--- src/rtl/morse_pkg.sv ---
// Shared definitions for the Morse transmitter: letter indices, FSM states,
// element limits and the letter-to-code table.
package morse_pkg;

  localparam int MAX_ELEMS = 4;
  localparam int LEN_W     = $clog2(MAX_ELEMS + 1);
  // Three units of the largest legal UNIT_CYCLES (2^24-1) need 26 bits.
  localparam int TIMER_W   = 26;

  localparam logic [4:0] A_M = 5'd0;
  localparam logic [4:0] B_M = 5'd1;
  localparam logic [4:0] C_M = 5'd2;
  localparam logic [4:0] D_M = 5'd3;
  localparam logic [4:0] E_M = 5'd4;
  localparam logic [4:0] F_M = 5'd5;
  localparam logic [4:0] G_M = 5'd6;
  localparam logic [4:0] H_M = 5'd7;
  localparam logic [4:0] I_M = 5'd8;
  localparam logic [4:0] J_M = 5'd9;
  localparam logic [4:0] K_M = 5'd10;
  localparam logic [4:0] L_M = 5'd11;
  localparam logic [4:0] M_M = 5'd12;
  localparam logic [4:0] N_M = 5'd13;
  localparam logic [4:0] O_M = 5'd14;
  localparam logic [4:0] P_M = 5'd15;
  localparam logic [4:0] Q_M = 5'd16;
  localparam logic [4:0] R_M = 5'd17;
  localparam logic [4:0] S_M = 5'd18;
  localparam logic [4:0] T_M = 5'd19;
  localparam logic [4:0] U_M = 5'd20;
  localparam logic [4:0] V_M = 5'd21;
  localparam logic [4:0] W_M = 5'd22;
  localparam logic [4:0] X_M = 5'd23;
  localparam logic [4:0] Y_M = 5'd24;
  localparam logic [4:0] Z_M = 5'd25;

  typedef enum logic [1:0] {
    IDLE     = 2'd0,
    MARK     = 2'd1,
    GAP      = 2'd2,
    CHAR_GAP = 2'd3
  } state_t;

  // Pattern is left-aligned: bit [MAX_ELEMS-1] is the first element, 1 = dash.
  typedef struct packed {
    logic                 illegal;
    logic [LEN_W-1:0]     len;
    logic [MAX_ELEMS-1:0] pattern;
  } morse_code_t;

  function automatic morse_code_t morse_lookup(input logic [4:0] letter);
    morse_code_t code;
    code = {1'b1, 3'd0, 4'b0000};
    case (letter)
      A_M:     code = {1'b0, 3'd2, 4'b0100};
      B_M:     code = {1'b0, 3'd4, 4'b1000};
      C_M:     code = {1'b0, 3'd4, 4'b1010};
      D_M:     code = {1'b0, 3'd3, 4'b1000};
      E_M:     code = {1'b0, 3'd1, 4'b0000};
      F_M:     code = {1'b0, 3'd4, 4'b0010};
      G_M:     code = {1'b0, 3'd3, 4'b1100};
      H_M:     code = {1'b0, 3'd4, 4'b0000};
      I_M:     code = {1'b0, 3'd2, 4'b0000};
      J_M:     code = {1'b0, 3'd4, 4'b0111};
      K_M:     code = {1'b0, 3'd3, 4'b1010};
      L_M:     code = {1'b0, 3'd4, 4'b0100};
      M_M:     code = {1'b0, 3'd2, 4'b1100};
      N_M:     code = {1'b0, 3'd2, 4'b1000};
      O_M:     code = {1'b0, 3'd3, 4'b1110};
      P_M:     code = {1'b0, 3'd4, 4'b0110};
      Q_M:     code = {1'b0, 3'd4, 4'b1101};
      R_M:     code = {1'b0, 3'd3, 4'b0100};
      S_M:     code = {1'b0, 3'd3, 4'b0000};
      T_M:     code = {1'b0, 3'd1, 4'b1000};
      U_M:     code = {1'b0, 3'd3, 4'b0010};
      V_M:     code = {1'b0, 3'd4, 4'b0001};
      W_M:     code = {1'b0, 3'd3, 4'b0110};
      X_M:     code = {1'b0, 3'd4, 4'b1001};
      Y_M:     code = {1'b0, 3'd4, 4'b1011};
      Z_M:     code = {1'b0, 3'd4, 4'b1100};
      default: code = {1'b1, 3'd0, 4'b0000};
    endcase
    return code;
  endfunction

endpackage

--- src/rtl/morse_lut.sv ---
// Combinational letter decoder: index -> element count, left-aligned pattern,
// and an illegal flag for indices 26..31.
module morse_lut
  import morse_pkg::*;
(
  input  logic [4:0] letter_in,
  output logic [2:0] len,
  output logic [3:0] pattern,
  output logic       illegal
);

  morse_code_t code;

  assign code    = morse_lookup(letter_in);
  assign len     = code.len;
  assign pattern = code.pattern;
  assign illegal = code.illegal;

endmodule

--- src/rtl/morse_tx.sv ---
// Morse keyer: accepts one letter at a time and keys its ITU pattern with
// dot = 1 unit, dash = 3 units, element gap = 1 unit, character gap = 3 units.
module morse_tx
  import morse_pkg::*;
#(
  parameter int UNIT_CYCLES = 6000000
) (
  input  logic       clk,
  input  logic       rst,
  input  logic [4:0] letter_in,
  input  logic       valid_in,
  output logic       ready_out,
  output logic       key_out,
  output logic       busy,
  output logic       err
);

  // Counter reload values; the timer counts down to 0, so n units load n*U-1.
  localparam logic [TIMER_W-1:0] ONE_UNIT   = TIMER_W'(UNIT_CYCLES - 1);
  localparam logic [TIMER_W-1:0] THREE_UNIT = TIMER_W'(3 * UNIT_CYCLES - 1);

  state_t             state, state_n;
  logic [TIMER_W-1:0] cnt, cnt_n;
  logic [2:0]         len, len_n;
  logic [3:0]         pat, pat_n;
  logic               err_n;

  logic [2:0]         lut_len;
  logic [3:0]         lut_pat;
  logic               lut_illegal;

  morse_lut u_lut (
    .letter_in (letter_in),
    .len       (lut_len),
    .pattern   (lut_pat),
    .illegal   (lut_illegal)
  );

  // Next-state, timer reload and element bookkeeping.
  always_comb begin
    state_n = state;
    cnt_n   = cnt;
    len_n   = len;
    pat_n   = pat;
    err_n   = 1'b0;
    case (state)
      IDLE: begin
        if (valid_in && ready_out) begin
          if (lut_illegal) begin
            err_n = 1'b1;
          end else begin
            state_n = MARK;
            len_n   = lut_len;
            pat_n   = lut_pat;
            cnt_n   = lut_pat[3] ? THREE_UNIT : ONE_UNIT;
          end
        end else begin
          cnt_n = '0;
        end
      end
      MARK: begin
        if (cnt == '0) begin
          pat_n = {pat[2:0], 1'b0};
          len_n = len - 3'd1;
          if (len == 3'd1) begin
            state_n = CHAR_GAP;
            cnt_n   = THREE_UNIT;
          end else begin
            state_n = GAP;
            cnt_n   = ONE_UNIT;
          end
        end else begin
          cnt_n = cnt - 1'b1;
        end
      end
      GAP: begin
        if (cnt == '0) begin
          state_n = MARK;
          cnt_n   = pat[3] ? THREE_UNIT : ONE_UNIT;
        end else begin
          cnt_n = cnt - 1'b1;
        end
      end
      CHAR_GAP: begin
        if (cnt == '0) begin
          state_n = IDLE;
        end else begin
          cnt_n = cnt - 1'b1;
        end
      end
      default: begin
        state_n = IDLE;
        cnt_n   = '0;
        len_n   = 3'd0;
        pat_n   = 4'b0000;
      end
    endcase
  end

  // State, timer, element registers and outputs decoded from the next state.
  always_ff @(posedge clk) begin
    if (!rst) begin
      state     <= IDLE;
      cnt       <= '0;
      len       <= 3'd0;
      pat       <= 4'b0000;
      key_out   <= 1'b0;
      busy      <= 1'b0;
      err       <= 1'b0;
      ready_out <= 1'b1;
    end else begin
      state     <= state_n;
      cnt       <= cnt_n;
      len       <= len_n;
      pat       <= pat_n;
      key_out   <= (state_n == MARK);
      busy      <= (state_n != IDLE);
      err       <= err_n;
      ready_out <= (state_n == IDLE);
    end
  end

endmodule
--- config.mk ---
export PLATFORM = ihp-sg13g2
export DESIGN_NAME = morse_tx
export DESIGN_NICKNAME = d
export VERILOG_FILES = /design/src/rtl/morse_pkg.sv /design/src/rtl/morse_lut.sv /design/src/rtl/morse_tx.sv
export SDC_FILE = /design/constraint.sdc
export NUM_CORES = 1
export LEC_CHECK = 0
export BUFFER_PORTS_ARGS = -buffer_cell sg13g2_buf_2
export CORE_ASPECT_RATIO = 0.6
export CORE_MARGIN = 20
export CORE_UTILIZATION = 40
export DETAILED_ROUTE_END_ITERATION = 7
export GPL_TIMING_DRIVEN = 0
export PLACE_DENSITY = 0.59
export SYNTH_ARGS = -nofsm -noshare
export SYNTH_HDL_FRONTEND = slang
export SYNTH_SLANG_ARGS = --single-unit
--- constraint.sdc ---
create_clock -name clk -period 1.99 [get_ports clk]
set_clock_uncertainty 0.15 [all_clocks]
set_input_delay 0.398 -clock clk [delete_from_list [all_inputs] [get_ports clk]]
set_output_delay 0.398 -clock clk [all_outputs]
set_load 0.01 [all_outputs]
# == After elaboration in Yosys (flattened, before gate mapping) ==
# Memories as Yosys holds them, arrays and structs flattened.
# Cells that the tools add are included.
# classes
n_addsub,2
eq_ne,10
mux,25
n_reduce_logical,9
# ops
operator,n
26-bit two-way mux,5
26-bit case mux with 4 select lines,1
25-bit two-way mux,3
26-bit zero test,1
"26-bit by 1-bit subtractor with 26-bit output, second input constant",1
4-bit two-way mux,3
2-bit two-way mux,5
3-bit two-way mux,3
"2-bit != test, second input constant",4
2-bit case mux with 4 select lines,1
4-bit case mux with 2 select lines,1
3-bit case mux with 2 select lines,1
"2-bit by 1-bit equality test with 1-bit output, second input constant",2
"2-bit equality test, second input constant",2
2-bit zero test,2
4-bit AND reduction,1
2-bit nonzero test,2
"3-bit by 1-bit equality test with 1-bit output, second input constant",1
"3-bit != test, second input constant",1
3-bit AND reduction,1
"3-bit by 1-bit subtractor with 3-bit output, second input constant",1
1-bit two-way mux,2
2-bit AND reduction,1
1-bit logical AND,1
# totals
ff_bits,39
rom_bits,256
in_bits,8
output_inout_bits,4
word_cells,55
n_memories,1
# mem_list
memory,depth,word_bits,rd,rd_clocked_by_memory_dff,wr,line_no,rtl
(no name shown),32,8,1,0,0,morse_pkg.sv:54,case (letter)

# == Depth between registers and ports, before layout ==
# Gate-level depths: netlist of the first run.
# depth
ltp_word,5
mapped_depth,9
depth_no_buf,6

# == By module ==
# A second synthesis of the first run with hierarchy kept.
# unflattened
hier_cells,376
hier_area_um2,5245.1
# by_module_without_submodules
module,n_inst,cells_per_inst,area_each_um2,seq_area_each_um2
morse_tx,1,310,4526.7,1910.6
morse_lut,1,66,718.4,0.0

# == Worst setup path before layout of the first run ==
# Ideal clock, no wire load.
# synth_timing
path_type,reg-to-reg
start,register cnt[0]
end,register cnt[0]
setup_ps,119
arrival_ps,1246
t_required_ps,1721
slack_ps,475
path_stages_with_launch,10
n_path_buf,3
synth_period_minus_slack_ps,1515
path_cell_list,dfrbpq_1 > nor4_2 > and4_1 > buf_2 > nand4_1 > and2_1 > buf_4 > buf_8 > o21ai_1 > nor2_1
# synth_via
elab_chain_len,3
word_cells_on_any_way,8
classes_between,add/sub: 1; eq/ne: 1; mux: 4; reduce/logical: 2
# synth_lines
element,line_no,rtl
"start, declared",morse_tx.sv:23,"logic [TIMER_W-1:0] cnt, cnt_n;"
"start signal, assigned",morse_tx.sv:113,cnt <= cnt_n;
26-bit by 1-bit subtractor with 26-bit output or 26-bit zero test (tied branches),n/a,
26-bit two-way mux (tied with other cells),morse_tx.sv:85,if (cnt == '0) begin
26-bit case mux with 4 select lines or 2-bit AND reduction (tied branches),n/a,
# Several ways; a longest one is shown, not always the timed one. The select of a mux whose other input is x is not followed.
# A chain may end at the register's enable or synchronous reset.

# == Final worst setup path of the first run ==
# layout_timing
start,register cnt[0]
end,register cnt[6]
# Same word-level chain as after synthesis.

==> results of run 1 <==
-- Yosys cell counts, drive strengths merged --
master  instances
a21o            3
a21oi          60
a221oi          6
a22oi          10
and2            9
and3            3
and4            3
buf            22
dfrbpq         39
inv            22
mux2            2
nand2          21
nand2b         13
nand3          14
nand3b          3
nand4           5
nor2           34
nor2b           8
nor3           14
nor4            7
o21ai          55
or2             5
or3             1
or4             2
tiehi           1
xor2            2
-- tightest hold or removal path, delay by kind of cell, from the launching register on --
family	cells	cell delay, ns
flip-flops	1	0.20
AO/OA/AOI/OAI	1	0.03
AND/OR/NAND/NOR	1	0.04
-- per-layer routing --
layer   track usage (%)  part of all wire [%]  vias up  routed length, um
Metal2            12.81                    41     1284               4496
Metal3            13.77                    57       57               6237
Metal1                -                     -     1448                  -
Metal4                0                   2.2        0                244
Metal5                0                     0        -                  0
-- state kept, by name, indices dropped and copies added, names as in the netlist --
| signal | flops |
|---|---|
| ready_out | 1 |
| key_out | 1 |
| pat | 4 |
| len | 3 |
| busy | 1 |
| cnt | 26 |
| state | 2 |
| err | 1 |
-- logic make-up (layout without fill, tap and decap cells) --
| kind of cell | after synthesis | in the layout | synth area share [%] |
|---|---|---|---|
| compound gates | 134 | 134 | 26.07 |
| xor+xnor | 2 | 2 | 0.5926 |
| buf+inv | 44 | 88 | 6.334 |
| flops | 39 | 39 | 39.00 |
| mux | 2 | 2 | 0.7408 |
| other cells | 1 | 39 | 0.1482 |
| simple gates | 142 | 142 | 27.11 |
-- power by group through the flow --
stage          combinational [W]  sequential [W]  clock [W]
2_1_floorplan           0.000659         0.00133          0
3_3_place_gp            0.000852         0.00135          0
3_5_place_dp            0.000894         0.00135          0
4_1_cts                 0.000900         0.00134   0.000561
5_1_grt                  0.00104         0.00135   0.000589
6_report                0.000941         0.00134   0.000548
-- final timing paths --
check	startpoint	end	slack, ns	cells past startpoint
worst min-delay path	cnt[25]	cnt[25]	0.15	2
worst max-delay path	cnt[0]	cnt[6]	0.09	11
worst max register to register	cnt[0]	cnt[6]	0.09	11
worst min register to register	cnt[25]	cnt[25]	0.15	2
-- cells in the final DEF, fill, tap and decap left out, drive strengths merged --
cell / count
o21ai: 55
mux2: 2
nand2b: 13
dfrbpq: 39
nor3: 14
or4: 2
nor2b: 8
a21oi: 60
a21o: 3
nand4: 5
and3: 3
nand3: 14
or3: 1
a22oi: 10
nand3b: 3
tiehi: 39
nor2: 34
buf: 65
or2: 5
nand2: 21
nor4: 7
inv: 23
and2: 9
xor2: 2
and4: 3
a221oi: 6
-- final cells by class --
| cell class | count | area, um2 |
|---|---|---|
| Fill cell | 698 | 5643 |
| Buffer | 22 | 190.5 |
| Clock buffer | 9 | 212.3 |
| Sequential cell | 39 | 1911 |
| Clock inverter | 1 | 5.443 |
| Timing Repair Buffer | 34 | 272.2 |
| Inverter | 22 | 119.8 |
| Multi-Input combinational cell | 280 | 2680 |
| Tie cell | 39 | 283.0 |
-- metrics by stage --
stage | worst slack, ns | TNS, ns | utilization, % | power, W | instances
after CTS | 0.03027 | 0 | 49.58 | 0.002800 | 440
final | 0.08967 | 0 | 50.14 | 0.002829 | 446
after global placement | 0.1123 | 0 | 46.37 | 0.002200 | 410
after floorplan | 0.4746 | 0 | - | 0.001987 | 402
after detailed placement | -0.09077 | -0.4998 | 47.59 | 0.002242 | 429
after global routing | -0.005617 | -0.005617 | 50.14 | 0.002982 | 446
-- repair_timing --
action                                  4_1_cts  5_1_grt
resized for setup                             0        5
endpoints found under the setup margin        8       24
setup buffers                                 1        6
cloned                                        0        0
pin swaps                                     1        3
hold buffers                                  0        0
==> impl_metrics.json, run 1 <==
{
  "outcome": "finished, final reports clean",
  "critical_path.top_delay_family": "buffers and inverters",
  "seq_power_share_pct": 47.4,
  "die_x_um": 182.9,
  "setup-violations-final": 0,
  "synthDominantCellAreaShare_pct": 39.00,
  "synth_seq_cells": 39,
  "synth.distinct_cells": 33,
  "clock_path_buffers": 2,
  "yosysSeqAreaShare_pct": 39.00,
  "p_int_w": 0.001938,
  "finalHoldViolations": 0,
  "clockRootBuffer": "buf_8",
  "nWellTaps": 0,
  "path_cells": "nor4_2 > and4_1 > buf_2 > nand4_1 > buf_2 > and2_1 > buf_4 > buf_8 > buf_1 > o21ai_1 > a21oi_1",
  "irDropWorstVdd_uv": 7609,
  "cts.sinks": 39,
  "drcViolationCount": 0,
  "max-cap-violations": 0,
  "place_area_um2": 5385,
  "cp_slowest_stage_delay_ns": 0.21,
  "tightest_slew_ns": 0.3461,
  "power.switching_w": 0.0008913,
  "p_leak_nw": 371.5,
  "die_y_um": 125.7,
  "endpoint_kind": "flip-flop",
  "drt_iter0_markers": 156,
  "avgViaCountPerCell": 6.253,
  "cp-start-kind": "flip-flop",
  "grt_max_degree": 9,
  "clk_latency_ns": 0.17,
  "power.share.switching_pct": 31.50,
  "drive_above_1_share_pct": 8.296,
  "maxSlewViolCount": 0,
  "cp_common_cell": "buf_2",
  "fin_nets": 455,
  "powerDensity_nw_per_um2": 498.7,
  "path_class": "reg -> reg",
  "period_minus_slack_ns": 1.900,
  "cp_slowest_cell": "dfrbpq_1",
  "worstPathArrival_ns": 1.80,
  "h-tree-depth": 3,
  "cts_buffers": 9,
  "max_clock_freq_ghz": 0.5262,
  "syn_area_um2": 4899,
  "grt_first_pass_wirelength_um": 17710,
  "die-area_um2": 22990,
  "synth_warnings": 1,
  "antenna_found_initial": 0,
  "tritoncts": "done",
  "rows": 21,
  "syn_to_final_growth_pct": 15.81,
  "drtAntennaViolNets": 0,
  "design_area_um2": 5674,
  "wl_per_cell_um": 24.61,
  "dr.pass1.iters": 4,
  "syn_avg_cell_area_um2": 13.46,
  "place.gp.congestion": 0.4691,
  "syn_inst": 364,
  "hold_ws_ns": 0.1518,
  "combPwrFrac_pct": 33.3,
  "crit_buf_inv": 5,
  "ys_top_cells_by_area": "dfrbpq_1 (39%), a21oi_1 (11%), o21ai_1 (10%), nor2_1 (4.7%), nand2_1 (3.0%)",
  "dp_hpwl_um": 8601,
  "port_buffers": 8,
  "grt_usage_pct": 6.700,
  "drv_fanout": 0,
  "pin_count": 12,
  "diodes": 0,
  "hold_class": "reg -> reg",
  "relSlewSlack_pct": 86.20,
  "synth_top_cell_by_area": "dfrbpq_1",
  "cp_max_fo": 8,
  "core_um2": 11320,
  "initial_core_util_pct": 43.29,
  "num_vias": 2789,
  "clk_pin_slew_ns": 0.03,
  "clkPwrFrac_pct": 19.4,
  "finalCritPeriodShare_pct": 95.49,
  "grt_pass1_vias": 2937,
  "wirelength_um": 10980,
  "cp_data_required_time_ns": 1.89,
  "overflow": 0
}
No activity file was read; power rests on OpenSTA's default activity.
==> run 2: changes to the inputs <==
--- a/config.mk
+++ b/config.mk
@@ -11,7 +11,8 @@
 export CORE_UTILIZATION = 40
 export DETAILED_ROUTE_END_ITERATION = 7
 export GPL_TIMING_DRIVEN = 0
-export PLACE_DENSITY = 0.59
+export PLACE_DENSITY = 0.62
+export REMOVE_ABC_BUFFERS = 1
 export SYNTH_ARGS = -nofsm -noshare
 export SYNTH_HDL_FRONTEND = slang
 export SYNTH_SLANG_ARGS = --single-unit
==> constraint.sdc (replaced) <==
create_clock -name clk -period 1.73 [get_ports clk]
set_clock_uncertainty 0.15 [all_clocks]
set_input_delay 0.346 -clock clk [delete_from_list [all_inputs] [get_ports clk]]
set_output_delay 0.346 -clock clk [all_outputs]
set_load 0.01 [all_outputs]
==> run 2 against run 1 <==
Net effect: largest cell class unchanged; hold slack got worse by 0.011 ns; combinational power rose by 20%; non-clock buffer count fell by 1; critical endpoint is now cnt[3].
==> impl_metrics.json, run 2 (synthesis gave the netlist of run 1 again) <==
{
  "avgViaCountPerCell": 6.249,
  "clock_path_buffers": 2,
  "cp_data_required_time_ns": 1.63,
  "drt_iter0_markers": 118,
  "reg2reg_slack_ns": 0.06,
  "port_buffers": 11,
  "grt_usage_pct": 6.331,
  "cp_slowest_stage_delay_ns": 0.22,
  "rows": 21,
  "rr_startpoint": "cnt[16]",
  "hold_class": "reg -> reg",
  "tightest_slew_ns": 0.2832,
  "cp_common_cell": "buf_4",
  "syn_to_final_growth_pct": 18.15,
  "wl_per_cell_um": 23.73,
  "num_vias": 2781,
  "place.gp.congestion": 0.4613,
  "max_clock_freq_ghz": 0.5982,
  "die_y_um": 125.7,
  "final_cell_mix": "a21oi_1 (59), o21ai_1 (55), tiehi (39)",
  "initial_core_util_pct": 43.29,
  "drcViolationCount": 0,
  "cp-start-kind": "flip-flop",
  "core_um2": 11320,
  "critical_path.endpoint": "cnt[3]",
  "largest_register_ffs": 26,
  "die-area_um2": 22990,
  "setup-violations-final": 0,
  "hold_buffers": 0,
  "grt_first_pass_wirelength_um": 16960,
  "global_route.usage.metal3_pct": 11.88,
  "path_cells": "nor4_2 > and4_1 > nand4_1 > buf_2 > and2_2 > buf_4 > buf_4 > o21ai_1 > a21oi_1",
  "busiest_layer": "Metal2",
  "clk_latency_ns": 0.17,
  "grt_use_metal2_pct": 13.42,
  "clockRootBuffer": "buf_8",
  "r2r_cells": 9,
  "dp_hpwl_um": 7990,
  "fin_nets": 454,
  "metal4_usage_pct": 0.03971,
  "drv_fanout": 0,
  "outcome": "finished, final reports clean",
  "cp_slowest_cell": "dfrbpq_1",
  "finalCritPeriodShare_pct": 96.63,
  "hold_ws_ns": 0.1406,
  "grt_pass1_vias": 2860,
  "drtAntennaViolNets": 0,
  "path_class": "reg -> reg",
  "reg2reg_to": "cnt[3]",
  "diodes": 0,
  "irDropWorstVdd_uv": 7454,
  "layout.cells.most_common": "a21oi_1",
  "nWellTaps": 0,
  "reg_top3": "cnt x26, pat x4, len x3",
  "endpoint_kind": "flip-flop",
  "cts.sinks": 39,
  "clk_pin_slew_ns": 0.03,
  "maxSlewViolCount": 0,
  "worstPathArrival_ns": 1.57,
  "p_leak_nw": 369.7,
  "drive_above_1_share_pct": 13.93,
  "max-cap-violations": 0,
  "startpoint": "cnt[16]",
  "finalHoldViolations": 0,
  "pin_count": 12,
  "overflow": 0,
  "finalSetupTns_ns": 0,
  "grt_max_degree": 9,
  "largest-register": "cnt",
  "die_x_um": 182.9,
  "cts_buffers": 9,
  "wirelength_um": 10560,
  "dr.pass1.iters": 4,
  "tritoncts": "done",
  "h-tree-depth": 3,
  "period_minus_slack_ns": 1.672,
  "powerDensity_nw_per_um2": 572.5,
  "cp_max_fo": 8,
  "relSlewSlack_pct": 88.71,
  "antenna_found_initial": 0
}
run 2: changes by cell type in the layout (fill, tap and decap cells not counted), moves of 2 or more:
cell    before  now
and4_1       3    1
and4_2       0    2
buf_1       39   24
buf_2       14   23
buf_4        2    5
buf_8       10   12
nor3_1      11    9
nor3_2       3    5
nor4_1       4    2
nor4_2       3    5
run 2: layout make-up:
class                      instances  area, um2
clock buffer                       9      212.3
clock inverter                     1      5.443
fill                             675       5528
inverter                          22      119.8
multi-input combinational        280       2729
sequential                        39       1912
tie                               39      283.0
timing repair buffer              55      526.2
run 2: metrics by stage:
step	instances	worst slack (ns)	total power, W	utilization, %	instance area, um2
after floorplan	380	0.1215	0.002238	-	4984
final	445	0.05836	0.003313	51.15	5788
after global routing	445	-0.03768	0.003492	51.15	5788
after CTS	436	0.009495	0.003237	49.82	5637
after detailed placement	422	-0.6267	0.002541	46.91	5309
after global placement	391	-0.3572	0.002479	44.93	5084
run 2: what timing repair did:
action                     CTS  global route
hold endpoints to repair     0             0
resized for setup           20            20
setup endpoints to repair   36            22
pin swaps                    5             7
setup buffers                5             9
run 2: report_power, final:
| part | switching [W] | total, W | internal, W |
|---|---|---|---|
| logic | 0.000675 | 0.00113 | 0.000455 |
| clock network | 0.000251 | 0.000635 | 0.000383 |
| registers | 0.000107 | 0.00155 | 0.00144 |
| total | 0.00103 | 0.00331 | 0.00228 |
run 2: worst min-delay path by stage:
| stage | startpoint | end | slack [ns] | depth (start not counted) |
|---|---|---|---|---|
| 3_3_place_gp | cnt[25] | cnt[25] | 0.14 | 2 |
| 6_report | cnt[25] | cnt[25] | 0.14 | 2 |
| 4_1_cts | cnt[25] | cnt[25] | 0.14 | 2 |
| 5_1_grt | cnt[25] | cnt[25] | 0.16 | 2 |
| 2_1_floorplan | cnt[25] | cnt[25] | 0.11 | 2 |
| 3_5_place_dp | cnt[25] | cnt[25] | 0.13 | 2 |
run 2: worst max-delay path: cells and delay by family (launching register included):
kind                   cells  cell delay (ns)
AND/OR/NAND/NOR            4             0.70
buffers and inverters      3             0.35
flip-flops                 1             0.22
AO/OA/AOI/OAI              2             0.13
run 2: per-layer routing:
layer   share of wire (%)  up-vias  wire, um
Metal1                  -     1448         -
Metal5               0.46        -        49
Metal3                 52       57      5464
Metal4                2.5        2       259
Metal2                 45     1274      4788
==> run 3: changes to the inputs <==
--- a/config.mk
+++ b/config.mk
@@ -11,7 +11,7 @@
 export CORE_UTILIZATION = 40
 export DETAILED_ROUTE_END_ITERATION = 7
 export GPL_TIMING_DRIVEN = 0
-export PLACE_DENSITY = 0.62
+export PLACE_DENSITY = 0.59
 export REMOVE_ABC_BUFFERS = 1
 export SYNTH_ARGS = -nofsm -noshare
 export SYNTH_HDL_FRONTEND = slang
==> constraint.sdc (replaced) <==
create_clock -name clk -period 1.8 [get_ports clk]
set_clock_uncertainty 0.15 [all_clocks]
set_input_delay 0.36 -clock clk [delete_from_list [all_inputs] [get_ports clk]]
set_output_delay 0.36 -clock clk [all_outputs]
set_load 0.01 [all_outputs]
==> run 3 against run 2 <==
Net effect: cell area fell by 0.85%; critical path depth is 2 higher; die area is the same; cell count did not move; count of clock-buffer cells in the layout stayed put; critical endpoint is now cnt[19]; largest power group unchanged; non-clock buffer count unchanged; maximum frequency is 1.4% lower; via count up 0.25%; global-route usage is 0.12 points higher.
==> impl_metrics.json, run 3 (synthesis gave the netlist of run 1 again) <==
{
  "diodes": 0,
  "place_area_um2": 5323,
  "hold_depth": 2,
  "cts_buffers": 9,
  "setup-violations-final": 0,
  "rr_startpoint": "state[0]",
  "grt_pass1_vias": 2840,
  "initial_core_util_pct": 43.29,
  "reg_top3": "cnt x26, pat x4, len x3",
  "tightest_slew_ns": 0.3070,
  "cp-start-kind": "flip-flop",
  "fillCellCount": 673,
  "reg2reg_to": "cnt[19]",
  "avgViaCountPerCell": 6.265,
  "grt_max_degree": 9,
  "dp_cells": 424,
  "rsz0062_at_grt": "false",
  "p_leak_nw": 372.2,
  "drive_above_1_share_pct": 11.69,
  "core_um2": 11320,
  "dr.pass1.iters": 4,
  "finalCritPeriodShare_pct": 94.20,
  "layout.cells.most_common": "a21oi_1",
  "hold_buffers": 0,
  "antenna_found_initial": 0,
  "drcViolationCount": 0,
  "wirelength_um": 10650,
  "drtAntennaViolNets": 0,
  "die_x_um": 182.9,
  "cp_data_required_time_ns": 1.68,
  "r2r_cells": 11,
  "port_buffers": 11,
  "largest-register": "cnt",
  "fin_nets": 454,
  "reg2reg_slack_ns": 0.10,
  "h-tree-depth": 3,
  "grt_usage_pct": 6.451,
  "grt_first_pass_wirelength_um": 17260,
  "largest_register_ffs": 26,
  "final_cell_mix": "a21oi_1 (59), o21ai_1 (55), dfrbpq_1 (39), tiehi (39), nor2_1 (32)",
  "num_vias": 2788,
  "hold_end": "cnt[25]",
  "clk_latency_ns": 0.17,
  "syn_to_final_growth_pct": 17.15,
  "worstHoldStart": "cnt[25]",
  "clock_path_buffers": 2,
  "max-cap-violations": 0,
  "outcome": "finished, final reports clean",
  "rows": 21,
  "pin_count": 12,
  "dp_hpwl_um": 7990,
  "clockRootBuffer": "buf_8",
  "hold_class": "reg -> reg",
  "finalPower_w": 0.003191,
  "fin_cells": 445,
  "endpoint_kind": "flip-flop",
  "tritoncts": "done",
  "cp_max_fo": 8,
  "die-area_um2": 22990,
  "clk_pin_slew_ns": 0.03,
  "drt_iter0_markers": 111,
  "powerDensity_nw_per_um2": 556.0,
  "drv_fanout": 0,
  "wl_per_cell_um": 23.92,
  "irDropWorstVdd_uv": 8387,
  "nWellTaps": 0,
  "cts.sinks": 39,
  "setup_ws_ns": 0.1044,
  "design_area_um2": 5739,
  "finalHoldViolations": 0,
  "worstPathArrival_ns": 1.58,
  "die_y_um": 125.7,
  "path_class": "reg -> reg",
  "overflow": 0,
  "pre_cts_slack_ns": -0.6032,
  "maxSlewViolCount": 0,
  "period_minus_slack_ns": 1.696,
  "place.gp.congestion": 0.4634,
  "relSlewSlack_pct": 87.76,
  "max_clock_freq_ghz": 0.5898
}
==> run 3: power by group <==
part | total (W) | internal [W] | switching, W
registers | 0.00148 | 0.00139 | 0.0000972
logic | 0.00110 | 0.000438 | 0.000667
clock network | 0.000604 | 0.000368 | 0.000235
==> run 3: final cells by class <==
type | count | area (um2) | share of cell area [%]
timing repair buffer | 55 | 484.4 | 8.441
clock inverter | 1 | 5.443 | 0.09485
multi-input combinational | 280 | 2723 | 47.45
inverter | 22 | 119.8 | 2.087
sequential | 39 | 1911 | 33.29
tie | 39 | 283.0 | 4.932
clock buffer | 9 | 212.3 | 3.699
==> run 3: worst max-delay path by stage <==
stage          cells past startpoint      from       to  slack (ns)
2_1_floorplan                      6    cnt[0]   len[1]        0.19
3_3_place_gp                       6  state[0]  cnt[22]       -0.36
3_5_place_dp                      11  state[1]   cnt[1]       -0.60
4_1_cts                            7   cnt[14]   len[1]      0.0003
5_1_grt                           11  state[0]   cnt[8]        0.02
6_report                          11  state[0]  cnt[19]        0.10
==> run 3: metrics by stage <==
step,hold WS [ns],util [%],setup TNS [ns]
after floorplan,0.1085,-,0
after global placement,0.1409,44.93,-7.322
after detailed placement,0.1337,47.04,-12.08
after CTS,0.1412,49.77,0
after global routing,0.1634,50.71,0
final,0.1374,50.71,0
==> run 3: layer usage <==
| layer | vias to the layer above | routed length (um) | share of wire (%) | global-route usage, % |
|---|---|---|---|---|
| Metal4 | 8 | 119 | 1.1 | 0.05956 |
| Metal5 | - | 171 | 1.6 | 0.3492 |
| Metal1 | 1446 | - | - | - |
| Metal2 | 1281 | 4867 | 46 | 13.62 |
| Metal3 | 53 | 5486 | 52 | 11.89 |
==> run 3: worst max-delay path: stages (launching register included) <==
cell	delay [ns]
dfrbpq_1	0.18
buf_2	0.13
nor2_2	0.10
buf_8	0.10
buf_4	0.12
nand3_1	0.08
buf_4	0.10
buf_2	0.11
nor3_2	0.12
a22oi_1	0.09
nand3b_1	0.19
o21ai_1	0.09
==> run 3: what timing repair did <==
action	4_1_cts	5_1_grt
setup buffers	5	8
gates resized for setup	16	9
cloned	0	0
endpoints found under the setup margin	34	24
pin swaps	4	5
